===== config.mk =====
export PLATFORM = asap7
export DESIGN_NAME = sc_regshf_autoshift
export DESIGN_NICKNAME = d
export VERILOG_FILES = /design/src/rtl/sc_regshf_autoshift.sv
export SDC_FILE = /design/constraint.sdc
export NUM_CORES = 1
export LEC_CHECK = 0
export ABC_CLOCK_PERIOD_IN_PS = 405
export BUFFER_PORTS_ARGS = -buffer_cell BUFx2_ASAP7_75t_R
export CORE_AREA = 1.5 1.5 8.1 8.3
export CORNER = BC
export CTS_BUF_LIST = BUFx4_ASAP7_75t_R
export DETAILED_ROUTE_END_ITERATION = 10
export DIE_AREA = 0 0 9.6 9.8
export PLACE_DENSITY = 0.8
export SYNTH_ARGS = -nofsm -noshare
export SYNTH_HDL_FRONTEND = slang
export SYNTH_SLANG_ARGS = --single-unit

===== constraint.sdc =====
# times in ps, capacitances in fF
create_clock -name SC_RegSHF_CLOCK_50 -period 405 [get_ports SC_RegSHF_CLOCK_50]
set_input_delay 81 -clock SC_RegSHF_CLOCK_50 [delete_from_list [all_inputs] [get_ports SC_RegSHF_CLOCK_50]]
set_output_delay 81 -clock SC_RegSHF_CLOCK_50 [all_outputs]
set_load 1 [all_outputs]

===== src/rtl/sc_regshf_autoshift.sv =====
// Loadable W-bit rotate/shift register with a multi-step command engine.
// A start pulse runs N single-bit steps spaced P+1 cycles apart, then pulses done.
module sc_regshf_autoshift #(
   parameter int RegSHF_DATAWIDTH = 8,
   parameter int RegSHF_STEPWIDTH = 3,
   parameter int RegSHF_TICKWIDTH = 4,
   parameter logic [RegSHF_DATAWIDTH-1:0] DATA_FIXED_INITREGPOINT = '0
) (
   input  logic                        SC_RegSHF_CLOCK_50,
   input  logic                        SC_RegSHF_RESET_InHigh,
   input  logic                        SC_RegSHF_clear_InLow,
   input  logic                        SC_RegSHF_load0_InLow,
   input  logic                        SC_RegSHF_load1_InLow,
   input  logic [RegSHF_DATAWIDTH-1:0] SC_RegSHF_data0_InBUS,
   input  logic [RegSHF_DATAWIDTH-1:0] SC_RegSHF_data1_InBUS,
   input  logic [1:0]                  SC_RegSHF_mode_In,
   input  logic                        SC_RegSHF_serial_In,
   input  logic [RegSHF_STEPWIDTH-1:0] SC_RegSHF_steps_In,
   input  logic [RegSHF_TICKWIDTH-1:0] SC_RegSHF_period_In,
   input  logic                        SC_RegSHF_start_InLow,
   input  logic                        SC_RegSHF_abort_InLow,
   output logic [RegSHF_DATAWIDTH-1:0] SC_RegSHF_data_OutBUS,
   output logic                        SC_RegSHF_busy_Out,
   output logic                        SC_RegSHF_done_Out,
   output logic                        SC_RegSHF_serial_Out,
   output logic                        SC_RegSHF_zero_Out
);

   localparam int W = RegSHF_DATAWIDTH;
   localparam logic [RegSHF_STEPWIDTH-1:0] STEP_ONE = 1;
   localparam logic [RegSHF_TICKWIDTH-1:0] TICK_ONE = 1;

   typedef enum logic [1:0] {
      ST_IDLE = 2'd0,
      ST_RUN  = 2'd1,
      ST_DONE = 2'd2
   } state_t;

   state_t                      state_q, state_d;
   logic [W-1:0]                data_q, data_d;
   logic                        serial_q, serial_d;
   logic [1:0]                  mode_q, mode_d;
   logic [RegSHF_TICKWIDTH-1:0] period_q, period_d;
   logic [RegSHF_TICKWIDTH-1:0] tick_q, tick_d;
   logic [RegSHF_STEPWIDTH-1:0] step_q, step_d;

   logic [W-1:0] shl_val;
   logic [W-1:0] shr_val;
   logic [W-1:0] step_val;
   logic         step_bit;

   // mode[1] selects serial fill instead of wrap-around; mode[0] selects right.
   assign shl_val[0]   = mode_q[1] ? SC_RegSHF_serial_In : data_q[W-1];
   assign shr_val[W-1] = mode_q[1] ? SC_RegSHF_serial_In : data_q[0];

   genvar gi;
   generate
      for (gi = 1; gi < W; gi++) begin : g_shift
         assign shl_val[gi]   = data_q[gi-1];
         assign shr_val[gi-1] = data_q[gi];
      end
   endgenerate

   assign step_val = mode_q[0] ? shr_val : shl_val;
   assign step_bit = mode_q[0] ? data_q[0] : data_q[W-1];

   always_comb begin
      state_d  = state_q;
      data_d   = data_q;
      serial_d = serial_q;
      mode_d   = mode_q;
      period_d = period_q;
      tick_d   = tick_q;
      step_d   = step_q;

      if (!SC_RegSHF_clear_InLow || !SC_RegSHF_load0_InLow || !SC_RegSHF_load1_InLow) begin
         if (!SC_RegSHF_clear_InLow) begin
            data_d = DATA_FIXED_INITREGPOINT;
         end else if (!SC_RegSHF_load0_InLow) begin
            data_d = SC_RegSHF_data0_InBUS;
         end else begin
            data_d = SC_RegSHF_data1_InBUS;
         end
         state_d = ST_IDLE;
         tick_d  = '0;
         step_d  = '0;
      end else begin
         case (state_q)
            ST_IDLE: begin
               if (!SC_RegSHF_start_InLow) begin
                  mode_d   = SC_RegSHF_mode_In;
                  period_d = SC_RegSHF_period_In;
                  if (SC_RegSHF_steps_In == '0) begin
                     state_d = ST_DONE;
                  end else begin
                     state_d = ST_RUN;
                     tick_d  = SC_RegSHF_period_In;
                     step_d  = SC_RegSHF_steps_In;
                  end
               end
            end
            ST_RUN: begin
               if (!SC_RegSHF_abort_InLow) begin
                  state_d = ST_IDLE;
                  tick_d  = '0;
                  step_d  = '0;
               end else if (tick_q == '0) begin
                  data_d   = step_val;
                  serial_d = step_bit;
                  if (step_q == STEP_ONE) begin
                     state_d = ST_DONE;
                     tick_d  = '0;
                     step_d  = '0;
                  end else begin
                     step_d = step_q - STEP_ONE;
                     tick_d = period_q;
                  end
               end else begin
                  tick_d = tick_q - TICK_ONE;
               end
            end
            ST_DONE: begin
               state_d = ST_IDLE;
            end
            default: begin
               state_d = ST_IDLE;
               tick_d  = '0;
               step_d  = '0;
            end
         endcase
      end
   end

   always_ff @(posedge SC_RegSHF_CLOCK_50) begin
      if (SC_RegSHF_RESET_InHigh) begin
         state_q  <= ST_IDLE;
         data_q   <= '0;
         serial_q <= 1'b0;
         mode_q   <= '0;
         period_q <= '0;
         tick_q   <= '0;
         step_q   <= '0;
      end else begin
         state_q  <= state_d;
         data_q   <= data_d;
         serial_q <= serial_d;
         mode_q   <= mode_d;
         period_q <= period_d;
         tick_q   <= tick_d;
         step_q   <= step_d;
      end
   end

   assign SC_RegSHF_data_OutBUS = data_q;
   assign SC_RegSHF_busy_Out    = (state_q == ST_RUN);
   assign SC_RegSHF_done_Out    = (state_q == ST_DONE);
   assign SC_RegSHF_serial_Out  = serial_q;
   assign SC_RegSHF_zero_Out    = (data_q == '0);

endmodule


==> impl_metrics.json, run 1 <==
{
  "status": "completed",
  "drtIter0Drc": 64,
  "hold_end": "SC_RegSHF_serial_Out",
  "dp_slack_ps": 148,
  "cp-end-kind": "output pin",
  "cts_resized": 0,
  "worst_slack_ps": 165,
  "hold_viol_final": 0,
  "ys_seq_elements": 24,
  "grt_use_total_pct": 5.95,
  "routed_wl_um": 455,
  "period_needed_ps": 240,
  "yosysMostFrequentCell": "NAND2x1",
  "switchingPower_w": 0.0000501,
  "avgSynthCellArea_um2": 0.121,
  "drtPass1Iterations": 2,
  "antennaDiodeCount": 0,
  "cts-root-buf": "BUFx4",
  "synth_comb_area_leader": "compound AO/OA/AOI/OAI gates",
  "cap_violations": 0,
  "initial_utilization_pct": 53.4,
  "synth_common_cells": "NAND2x1 (28), DFFHQNx1 (24), INVx1 (21)",
  "drive_gt1_share_pct": 44.3,
  "fin_nets": 264,
  "vdd_ir_drop_max_uv": 1770,
  "io_pins": 45,
  "cts_tree": "done",
  "drc": 0,
  "power_density_nw_per_um2": 6720,
  "fp.dieArea_um2": 94.1,
  "fin_cells": 278,
  "grt_pass1_vias": 1700,
  "cts.sinks": 24,
  "synthSimpleGateAreaFrac_pct": 27.6,
  "synth_xor_area_share_pct": 2.11,
  "start_kind": "flip-flop",
  "whs_path_depth": 1,
  "cts.htree.levels": 1,
  "worst_path_max_delay_cell": "DFFHQNx1",
  "dp_cells": 274,
  "swShare_pct": 27.4,
  "ys_types": 31,
  "critPathArrivalTime_ps": 159,
  "synth_area_leaders": "DFFHQNx1 (31%), NAND2x1 (11%), OA211x2 (8.2%)",
  "vias_per_cell": 6.65,
  "hold_class": "flip-flop to flip-flop",
  "required_ps": 324,
  "cts_made_buffers": 3,
  "tns_ps": 0,
  "worst_slew_pin_slew_ps": 70.8,
  "worst-setup-path-type": "flip-flop to output pin",
  "yosysTopAreaCell": "DFFHQNx1",
  "portBuffers": 44,
  "seq_area_frac_synth_pct": 30.7,
  "yosys_warnings": 1,
  "synth_top_area_share_pct": 30.7,
  "r2r_end": "SC_RegSHF_data_OutBUS[6]",
  "place_congestion": 0.517,
  "fp.coreArea_um2": 42.7,
  "clockBufferDepth": 2,
  "slew_headroom_pct": 77.9,
  "clk_pin_slew_worst_paths_ps": 19,
  "p_leak_nw": 17.0,
  "grt_max_degree": 14,
  "worstHoldStart": "SC_RegSHF_serial_Out",
  "fmax_ghz": 4.16,
  "postRouteAntennaNets": 0,
  "cp_cell_sequence": "AND4x1, AND5x1, BUFx2",
  "rsz0062_at_grt": "false",
  "cts_setup_buffers": 0,
  "synth-compound-area-share_pct": 32.6,
  "num_vias": 1850,
  "syn_to_final_growth_pct": 19.1,
  "intPower_w": 0.000132,
  "fp.dieW_um": 9.60,
  "r2r_start": "tick_q[0]",
  "drt-wirelength-per-cell_um": 1.64,
  "slowest_delay_ps": 49,
  "finalCritPeriodShare_pct": 59.3,
  "synth_flop_cell": "DFFHQNx1",
  "synth_nets": 222,
  "slew_violations": 0,
  "grt_pass1_wl_um": 751,
  "comb_power_share_pct": 22.2,
  "synthArstFlopShare_pct": 0,
  "syn_area_um2": 22.8,
  "pwr-share-clk_pct": 25.4,
  "rrSetupSlack_ps": 210,
  "hold_buffers": 0,
  "synthAdderAreaFrac_pct": 0,
  "seq_power_share_pct": 52.4,
  "placementRows": 24,
  "hpwl_um": 370,
  "overflow": 0,
  "synthCells": 189,
  "fill_cells": 235,
  "fin_skew_ps": 3.20,
  "reg2regPathDepth": 5,
  "crit_fanout": 5,
  "setup_viol": 0,
  "die_h_um": 9.80,
  "clkLatencyLatePin_ps": 41
}
[per-layer routing]
metal  vias up  wire [um]  global-route usage, %
M1         745          -                      -
M5           0         15                   2.16
M3         119        207                   11.2
M2         970        172                   12.8
M6           0          0                      0
M4          16         60                   2.89
M7           -          0                      0
[placed cells by master (no fill, tap or decap), types with 2 or more instances in the layout]
| cell type | synthesis | routed |
|---|---|---|
| AND2x2 | 18 | 18 |
| INVx1 | 21 | 21 |
| OA211x2 | 16 | 16 |
| OA22x2 | 5 | 5 |
| DFFHQNx1 | 24 | 24 |
| AO21x1 | 15 | 15 |
| OA21x2 | 4 | 4 |
| NOR2x1 | 4 | 4 |
| AND3x1 | 6 | 6 |
| INVx2 | 1 | 2 |
| BUFx2 | 4 | 44 |
| AOI21x1 | 8 | 8 |
| XNOR2x2 | 3 | 3 |
| NAND2x1 | 28 | 28 |
| AO32x1 | 3 | 3 |
| OAI22x1 | 3 | 3 |
| BUFx4 | 0 | 3 |
| AND4x2 | 2 | 2 |
| AO221x1 | 3 | 3 |
| OR2x2 | 3 | 3 |
| OR3x1 | 6 | 6 |
[critical path, delay by kind of cell (launching register included)]
family / cells / cell delay [ps]
flops: 1 / 49
simple gates: 2 / 55
buf+inv: 1 / 15
[flip-flops by register name, summed over array words and instances, names as in the netlist]
register and count:
SC_RegSHF_data_OutBUS 8, state_q 2, tick_q 4, SC_RegSHF_serial_Out 1, mode_q 2, period_q 4
step_q 3
[stage by stage]
step / instance area [um^2] / hold slack, ps / util (%) / power, W
floorplan: 22.8 / 39.0 / - / 0.000128
global placement: 26.8 / 40.5 / 62.8 / 0.000139
detailed placement: 26.8 / 40.5 / 62.8 / 0.000140
CTS: 27.2 / 41.2 / 63.6 / 0.000183
global route: 27.2 / 42.7 / 63.6 / 0.000187
finish: 27.2 / 40.9 / 63.6 / 0.000183
[power groups by stage]
| stage | clock (W) | sequential [W] | combinational (W) |
|---|---|---|---|
| 2_1_floorplan | 0 | 0.0000984 | 0.0000293 |
| 3_3_place_gp | 0 | 0.0000993 | 0.0000402 |
| 3_5_place_dp | 0 | 0.0000992 | 0.0000404 |
| 4_1_cts | 0.0000465 | 0.0000958 | 0.0000406 |
| 5_1_grt | 0.0000490 | 0.0000958 | 0.0000423 |
| 6_report | 0.0000464 | 0.0000957 | 0.0000404 |
[final cells by class]
cell class | instances | area, um^2 | area share, %
clock buffer | 3 | 0.306 | 1.13
multi-input combinational | 136 | 14.2 | 52.3
timing repair buffer | 44 | 3.21 | 11.8
tap | 48 | 1.40 | 5.15
inverter | 22 | 0.977 | 3.60
sequential | 24 | 7.00 | 25.8
clock inverter | 1 | 0.0583 | 0.215
[worst max-delay path by stage]
| stage | startpoint | endpoint | cells after the start |
|---|---|---|---|
| global route | SC_RegSHF_data_OutBUS[3] | SC_RegSHF_zero_Out | 3 |
| finish | SC_RegSHF_data_OutBUS[3] | SC_RegSHF_zero_Out | 3 |
| CTS | SC_RegSHF_data_OutBUS[3] | SC_RegSHF_zero_Out | 3 |
| global placement | SC_RegSHF_load0_InLow | mode_q[0] | 6 |
| floorplan | SC_RegSHF_load0_InLow | mode_q[1] | 6 |
| detailed placement | SC_RegSHF_load0_InLow | mode_q[1] | 6 |
[cells by family after synthesis]
| kind of cell | after synthesis |
|---|---|
| compound gates | 63 |
| xor+xnor | 3 |
| buf+inv | 29 |
| flops | 24 |
| simple gates | 70 |
Power figures use the tool's default switching activity.
==> inputs of run 2 (changes only) <==
--- a/config.mk
+++ b/config.mk
@@ -5,7 +5,7 @@
 export SDC_FILE = /design/constraint.sdc
 export NUM_CORES = 1
 export LEC_CHECK = 0
-export ABC_CLOCK_PERIOD_IN_PS = 405
+export ABC_CLOCK_PERIOD_IN_PS = 230
 export BUFFER_PORTS_ARGS = -buffer_cell BUFx2_ASAP7_75t_R
 export CORE_AREA = 1.5 1.5 8.1 8.3
 export CORNER = BC
==> constraint.sdc (replaced) <==
# times in ps, capacitances in fF
create_clock -name SC_RegSHF_CLOCK_50 -period 230 [get_ports SC_RegSHF_CLOCK_50]
set_input_delay 46 -clock SC_RegSHF_CLOCK_50 [delete_from_list [all_inputs] [get_ports SC_RegSHF_CLOCK_50]]
set_output_delay 46 -clock SC_RegSHF_CLOCK_50 [all_outputs]
set_load 1 [all_outputs]
==> impl_metrics.json, run 2 (synthesized netlist as in run 1, its figures left out) <==
{
  "overflow": 0,
  "hpwl_um": 374,
  "fp.dieArea_um2": 94.1,
  "vias_per_cell": 6.41,
  "clk_pin_slew_worst_paths_ps": 19,
  "cts.htree.levels": 1,
  "portBuffers": 44,
  "seq_power_share_pct": 51.9,
  "hold_end": "SC_RegSHF_data_OutBUS[2]",
  "cts_tree": "done",
  "swShare_pct": 27.6,
  "worst_slew_pin_slew_ps": 72.5,
  "drtPass1Iterations": 4,
  "drc": 0,
  "multiInputGateArea_um2": 14.2,
  "rsz0062_at_grt": "false",
  "finalCritPeriodShare_pct": 89.8,
  "dp_slack_ps": 26.6,
  "status": "completed",
  "syn_to_final_growth_pct": 19.9,
  "grt_max_degree": 14,
  "io_pins": 45,
  "num_vias": 1796,
  "fin_total_pwr_w": 0.000323,
  "antennaDiodeCount": 0,
  "clkLatencyLatePin_ps": 40,
  "routed_wl_um": 453,
  "intPower_w": 0.000234,
  "worstHoldStart": "SC_RegSHF_RESET_InHigh",
  "vdd_ir_drop_max_uv": 3240,
  "crit_fanout": 5,
  "grt_pass1_wl_um": 759,
  "fin_skew_ps": 2.26,
  "cts_made_buffers": 3,
  "switchingPower_w": 0.0000894,
  "required_ps": 184,
  "period_needed_ps": 206,
  "cts_resized": 0,
  "hold_viol_final": 0,
  "rrSetupSlack_ps": 39,
  "postRouteAntennaNets": 0,
  "reg2regPathDepth": 5,
  "largest_register_ffs": 8,
  "cts.sinks": 24,
  "hold_buffers": 0,
  "cts_setup_buffers": 0,
  "start_kind": "flip-flop",
  "final_common_cell": "BUFx2",
  "cap_violations": 0,
  "worst_slack_ps": 23.6,
  "worst-setup-path-type": "flip-flop to output pin",
  "pwr-share-clk_pct": 25.6,
  "whs_path_depth": 2,
  "fp.coreArea_um2": 42.7,
  "comb_power_share_pct": 22.5,
  "seqCellArea_um2": 7.00,
  "drive_gt1_share_pct": 44.8,
  "slew_headroom_pct": 77.3,
  "p_leak_nw": 17.2,
  "placementRows": 24,
  "r2r_start": "tick_q[0]",
  "initial_utilization_pct": 53.4,
  "mostFrequentLayoutCells": "BUFx2 (44), NAND2x1 (28), DFFHQNx1 (24), INVx1 (21), AND2x2 (18)",
  "r2r_end": "SC_RegSHF_data_OutBUS[6]",
  "fin_nets": 266,
  "tns_ps": 0,
  "cp-end-kind": "output pin",
  "slew_violations": 0,
  "fill_cells": 243,
  "fmax_ghz": 4.84,
  "hold_class": "input pin to flip-flop",
  "clockBufferDepth": 2,
  "die_h_um": 9.80,
  "power_density_nw_per_um2": 11800,
  "drt-wirelength-per-cell_um": 1.62,
  "fp.dieW_um": 9.60,
  "cts-root-buf": "BUFx4",
  "grt_pass1_vias": 1706,
  "place_congestion": 0.518,
  "setup_viol": 0,
  "drtIter0Drc": 81,
  "critPathArrivalTime_ps": 160,
  "grt_use_total_pct": 6.09
}
[run 2: changes by cell type in the layout (fill, tap and decap cells not counted), sizes merged]
cell and delta:
BUF +2
[run 2: final cells by class]
type / instances / area share (%)
multi-input combinational: 136 / 52.0
sequential: 24 / 25.6
timing repair buffer: 46 / 12.4
tap: 48 / 5.12
inverter: 22 / 3.57
clock buffer: 3 / 1.12
clock inverter: 1 / 0.213
[run 2: metal layers]
metal | GRT usage (%) | vias to the layer above | wire (um) | part of all wire, %
M7 | 0 | - | 0 | 0
M6 | 0 | 0 | 0 | 0
M5 | 2.64 | 0 | 21 | 4.6
M4 | 3.20 | 21 | 62 | 14
M3 | 11.1 | 122 | 200 | 44
M2 | 13.0 | 904 | 168 | 37
M1 | - | 749 | - | -
[run 2: how the worst max path moves through the flow]
stage,from,endpoint,slack (ps)
3_3_place_gp,SC_RegSHF_load0_InLow,period_q[0],32
4_1_cts,SC_RegSHF_data_OutBUS[4],SC_RegSHF_zero_Out,23
2_1_floorplan,tick_q[0],SC_RegSHF_data_OutBUS[6],45
3_5_place_dp,SC_RegSHF_load0_InLow,period_q[2],27
6_report,SC_RegSHF_data_OutBUS[4],SC_RegSHF_zero_Out,24
5_1_grt,SC_RegSHF_data_OutBUS[4],SC_RegSHF_zero_Out,19
[run 2: power by group through the flow]
stage | Clock (W) | Combinational [W] | Sequential (W)
3_5_place_dp | 0 | 0.0000726 | 0.000174
6_report | 0.0000827 | 0.0000727 | 0.000168
2_1_floorplan | 0 | 0.0000516 | 0.000173
4_1_cts | 0.0000839 | 0.0000729 | 0.000168
3_3_place_gp | 0 | 0.0000724 | 0.000174
5_1_grt | 0.0000882 | 0.0000760 | 0.000168
[run 2: metrics by stage]
step / instances / area, um^2 / utilization, % / hold WS [ps]
finish: 280 / 27.3 / 64.0 / 18.3
global route: 280 / 27.3 / 64.0 / 18.3
CTS: 280 / 27.3 / 64.0 / 18.1
detailed placement: 276 / 27.0 / 63.2 / 40.6
global placement: 276 / 27.0 / 63.2 / 40.5
floorplan: 189 / 22.8 / - / 39.0
[run 2: critical path: stages, from the launching register on]
cell,delay [ps]
DFFHQNx1,50
AND4x1,25
AND5x1,30
BUFx2,15
==> inputs of run 3 (changes only) <==
--- a/config.mk
+++ b/config.mk
@@ -6,7 +6,7 @@
 export NUM_CORES = 1
 export LEC_CHECK = 0
 export ABC_CLOCK_PERIOD_IN_PS = 230
-export BUFFER_PORTS_ARGS = -buffer_cell BUFx2_ASAP7_75t_R
+export BUFFER_PORTS_ARGS = -buffer_cell BUFx4_ASAP7_75t_R
 export CORE_AREA = 1.5 1.5 8.1 8.3
 export CORNER = BC
 export CTS_BUF_LIST = BUFx4_ASAP7_75t_R
==> impl_metrics.json, run 3 (synthesized netlist as in run 1, its figures left out) <==
{
  "status": "completed",
  "power_density_nw_per_um2": 11700,
  "slew_headroom_pct": 78.1,
  "cts-root-buf": "BUFx4",
  "fp.coreArea_um2": 42.7,
  "crit_fanout": 5,
  "cp_cell_sequence": "AND4x1, AND5x1, BUFx4",
  "rrSetupSlack_ps": 39,
  "hold_class": "input pin to flip-flop",
  "cts_setup_buffers": 0,
  "hold_viol_final": 0,
  "fp.dieW_um": 9.60,
  "pwr-share-clk_pct": 25.1,
  "critPathArrivalTime_ps": 164,
  "place_congestion": 0.526,
  "clockBufferDepth": 2,
  "start_kind": "flip-flop",
  "fin_nets": 267,
  "crit_start": "SC_RegSHF_data_OutBUS[3]",
  "cts.sinks": 24,
  "portBuffers": 44,
  "die_h_um": 9.80,
  "r2r_start": "tick_q[1]",
  "grt_pass1_vias": 1790,
  "grt_max_degree": 15,
  "swShare_pct": 27.0,
  "drtIter0Drc": 30,
  "mostFrequentLayoutCells": "BUFx4 (47), NAND2x1 (28), DFFHQNx1 (24), INVx1 (21), AND2x2 (18)",
  "grt_use_total_pct": 6.63,
  "clk_pin_slew_worst_paths_ps": 20,
  "cp-end-kind": "output pin",
  "drtPass1Iterations": 2,
  "whs_path_depth": 2,
  "worstHoldStart": "SC_RegSHF_RESET_InHigh",
  "worst_path_max_delay_cell": "DFFHQNx1",
  "cts.htree.levels": 1,
  "intPower_w": 0.000245,
  "vdd_ir_drop_max_uv": 3730,
  "clkLatencyLatePin_ps": 41,
  "fin_skew_ps": 2.91,
  "slowest_delay_ps": 49,
  "num_vias": 1872,
  "worst-setup-path-type": "flip-flop to output pin",
  "grt_pass1_wl_um": 833,
  "reg2regPathDepth": 5,
  "comb_power_share_pct": 24.8,
  "worst_slack_ps": 20.2,
  "drc": 0,
  "period_needed_ps": 210,
  "vias_per_cell": 6.66,
  "cts_resized": 0,
  "initial_utilization_pct": 53.4,
  "finalCritPeriodShare_pct": 91.2,
  "syn_to_final_growth_pct": 26.0,
  "switchingPower_w": 0.0000906,
  "hpwl_um": 413,
  "placementRows": 24,
  "seq_power_share_pct": 50.1,
  "tns_ps": 0,
  "fp.dieArea_um2": 94.1,
  "cts_tree": "done",
  "drt-wirelength-per-cell_um": 1.76,
  "final_util_pct": 67.3,
  "final_common_cell": "BUFx4",
  "required_ps": 184,
  "io_pins": 45,
  "largest_register_ffs": 8,
  "overflow": 0,
  "worst_slew_pin_slew_ps": 70.0,
  "slew_violations": 0,
  "hold_buffers": 0,
  "r2r_end": "SC_RegSHF_data_OutBUS[6]",
  "rsz0062_at_grt": "false",
  "fin_total_pwr_w": 0.000335,
  "setup_viol": 0,
  "p_leak_nw": 18.8,
  "drive_gt1_share_pct": 45.1,
  "cap_violations": 0,
  "dp_slack_ps": 31.2,
  "fmax_ghz": 4.77,
  "hold_end": "SC_RegSHF_data_OutBUS[5]",
  "postRouteAntennaNets": 0,
  "cts_made_buffers": 3,
  "antennaDiodeCount": 0,
  "routed_wl_um": 494
}
[run 3: power by group through the flow]
stage / combinational (W) / sequential (W) / clock, W
finish: 0.0000831 / 0.000168 / 0.0000842
global route: 0.0000867 / 0.000168 / 0.0000882
CTS: 0.0000831 / 0.000168 / 0.0000848
detailed placement: 0.0000830 / 0.000174 / 0
global placement: 0.0000818 / 0.000174 / 0
floorplan: 0.0000516 / 0.000173 / 0
[run 3: final cells by class]
class	instances	area, um^2
multi-input combinational	136	14.2
fill	223	14.0
sequential	24	7.00
timing repair buffer	47	4.75
tap	48	1.40
inverter	22	0.977
clock buffer	3	0.306
clock inverter	1	0.0729
[run 3: worst max-delay path: cells and delay by family (launching register included)]
kind / cells / cell delay (ps)
AND/OR/NAND/NOR: 2 / 55
flip-flops: 1 / 49
buffers and inverters: 1 / 19
[run 3: how the worst max path moves through the flow]
stage | end | slack (ps) | depth (start not counted)
after detailed placement | period_q[1] | 31 | 6
after global placement | mode_q[0] | 36 | 6
final | SC_RegSHF_zero_Out | 20 | 3
after floorplan | SC_RegSHF_data_OutBUS[6] | 45 | 5
after CTS | SC_RegSHF_zero_Out | 20 | 3
after global routing | SC_RegSHF_zero_Out | 16 | 3
[run 3: routing by layer]
metal	wire (um)	part of all wire, %	global-route usage [%]
M2	182	37	13.7
M3	241	49	13.3
M4	54	11	3.20
M5	16	3.2	2.02
M6	0	0	0
M7	0	0	0
[run 3: stage by stage]
step,hold WS [ps],area (um^2),cells
2_1_floorplan,39.0,22.8,189
3_3_place_gp,40.4,28.3,277
3_5_place_dp,40.7,28.3,277
4_1_cts,19.0,28.7,281
5_1_grt,19.0,28.7,281
6_report,18.7,28.7,281
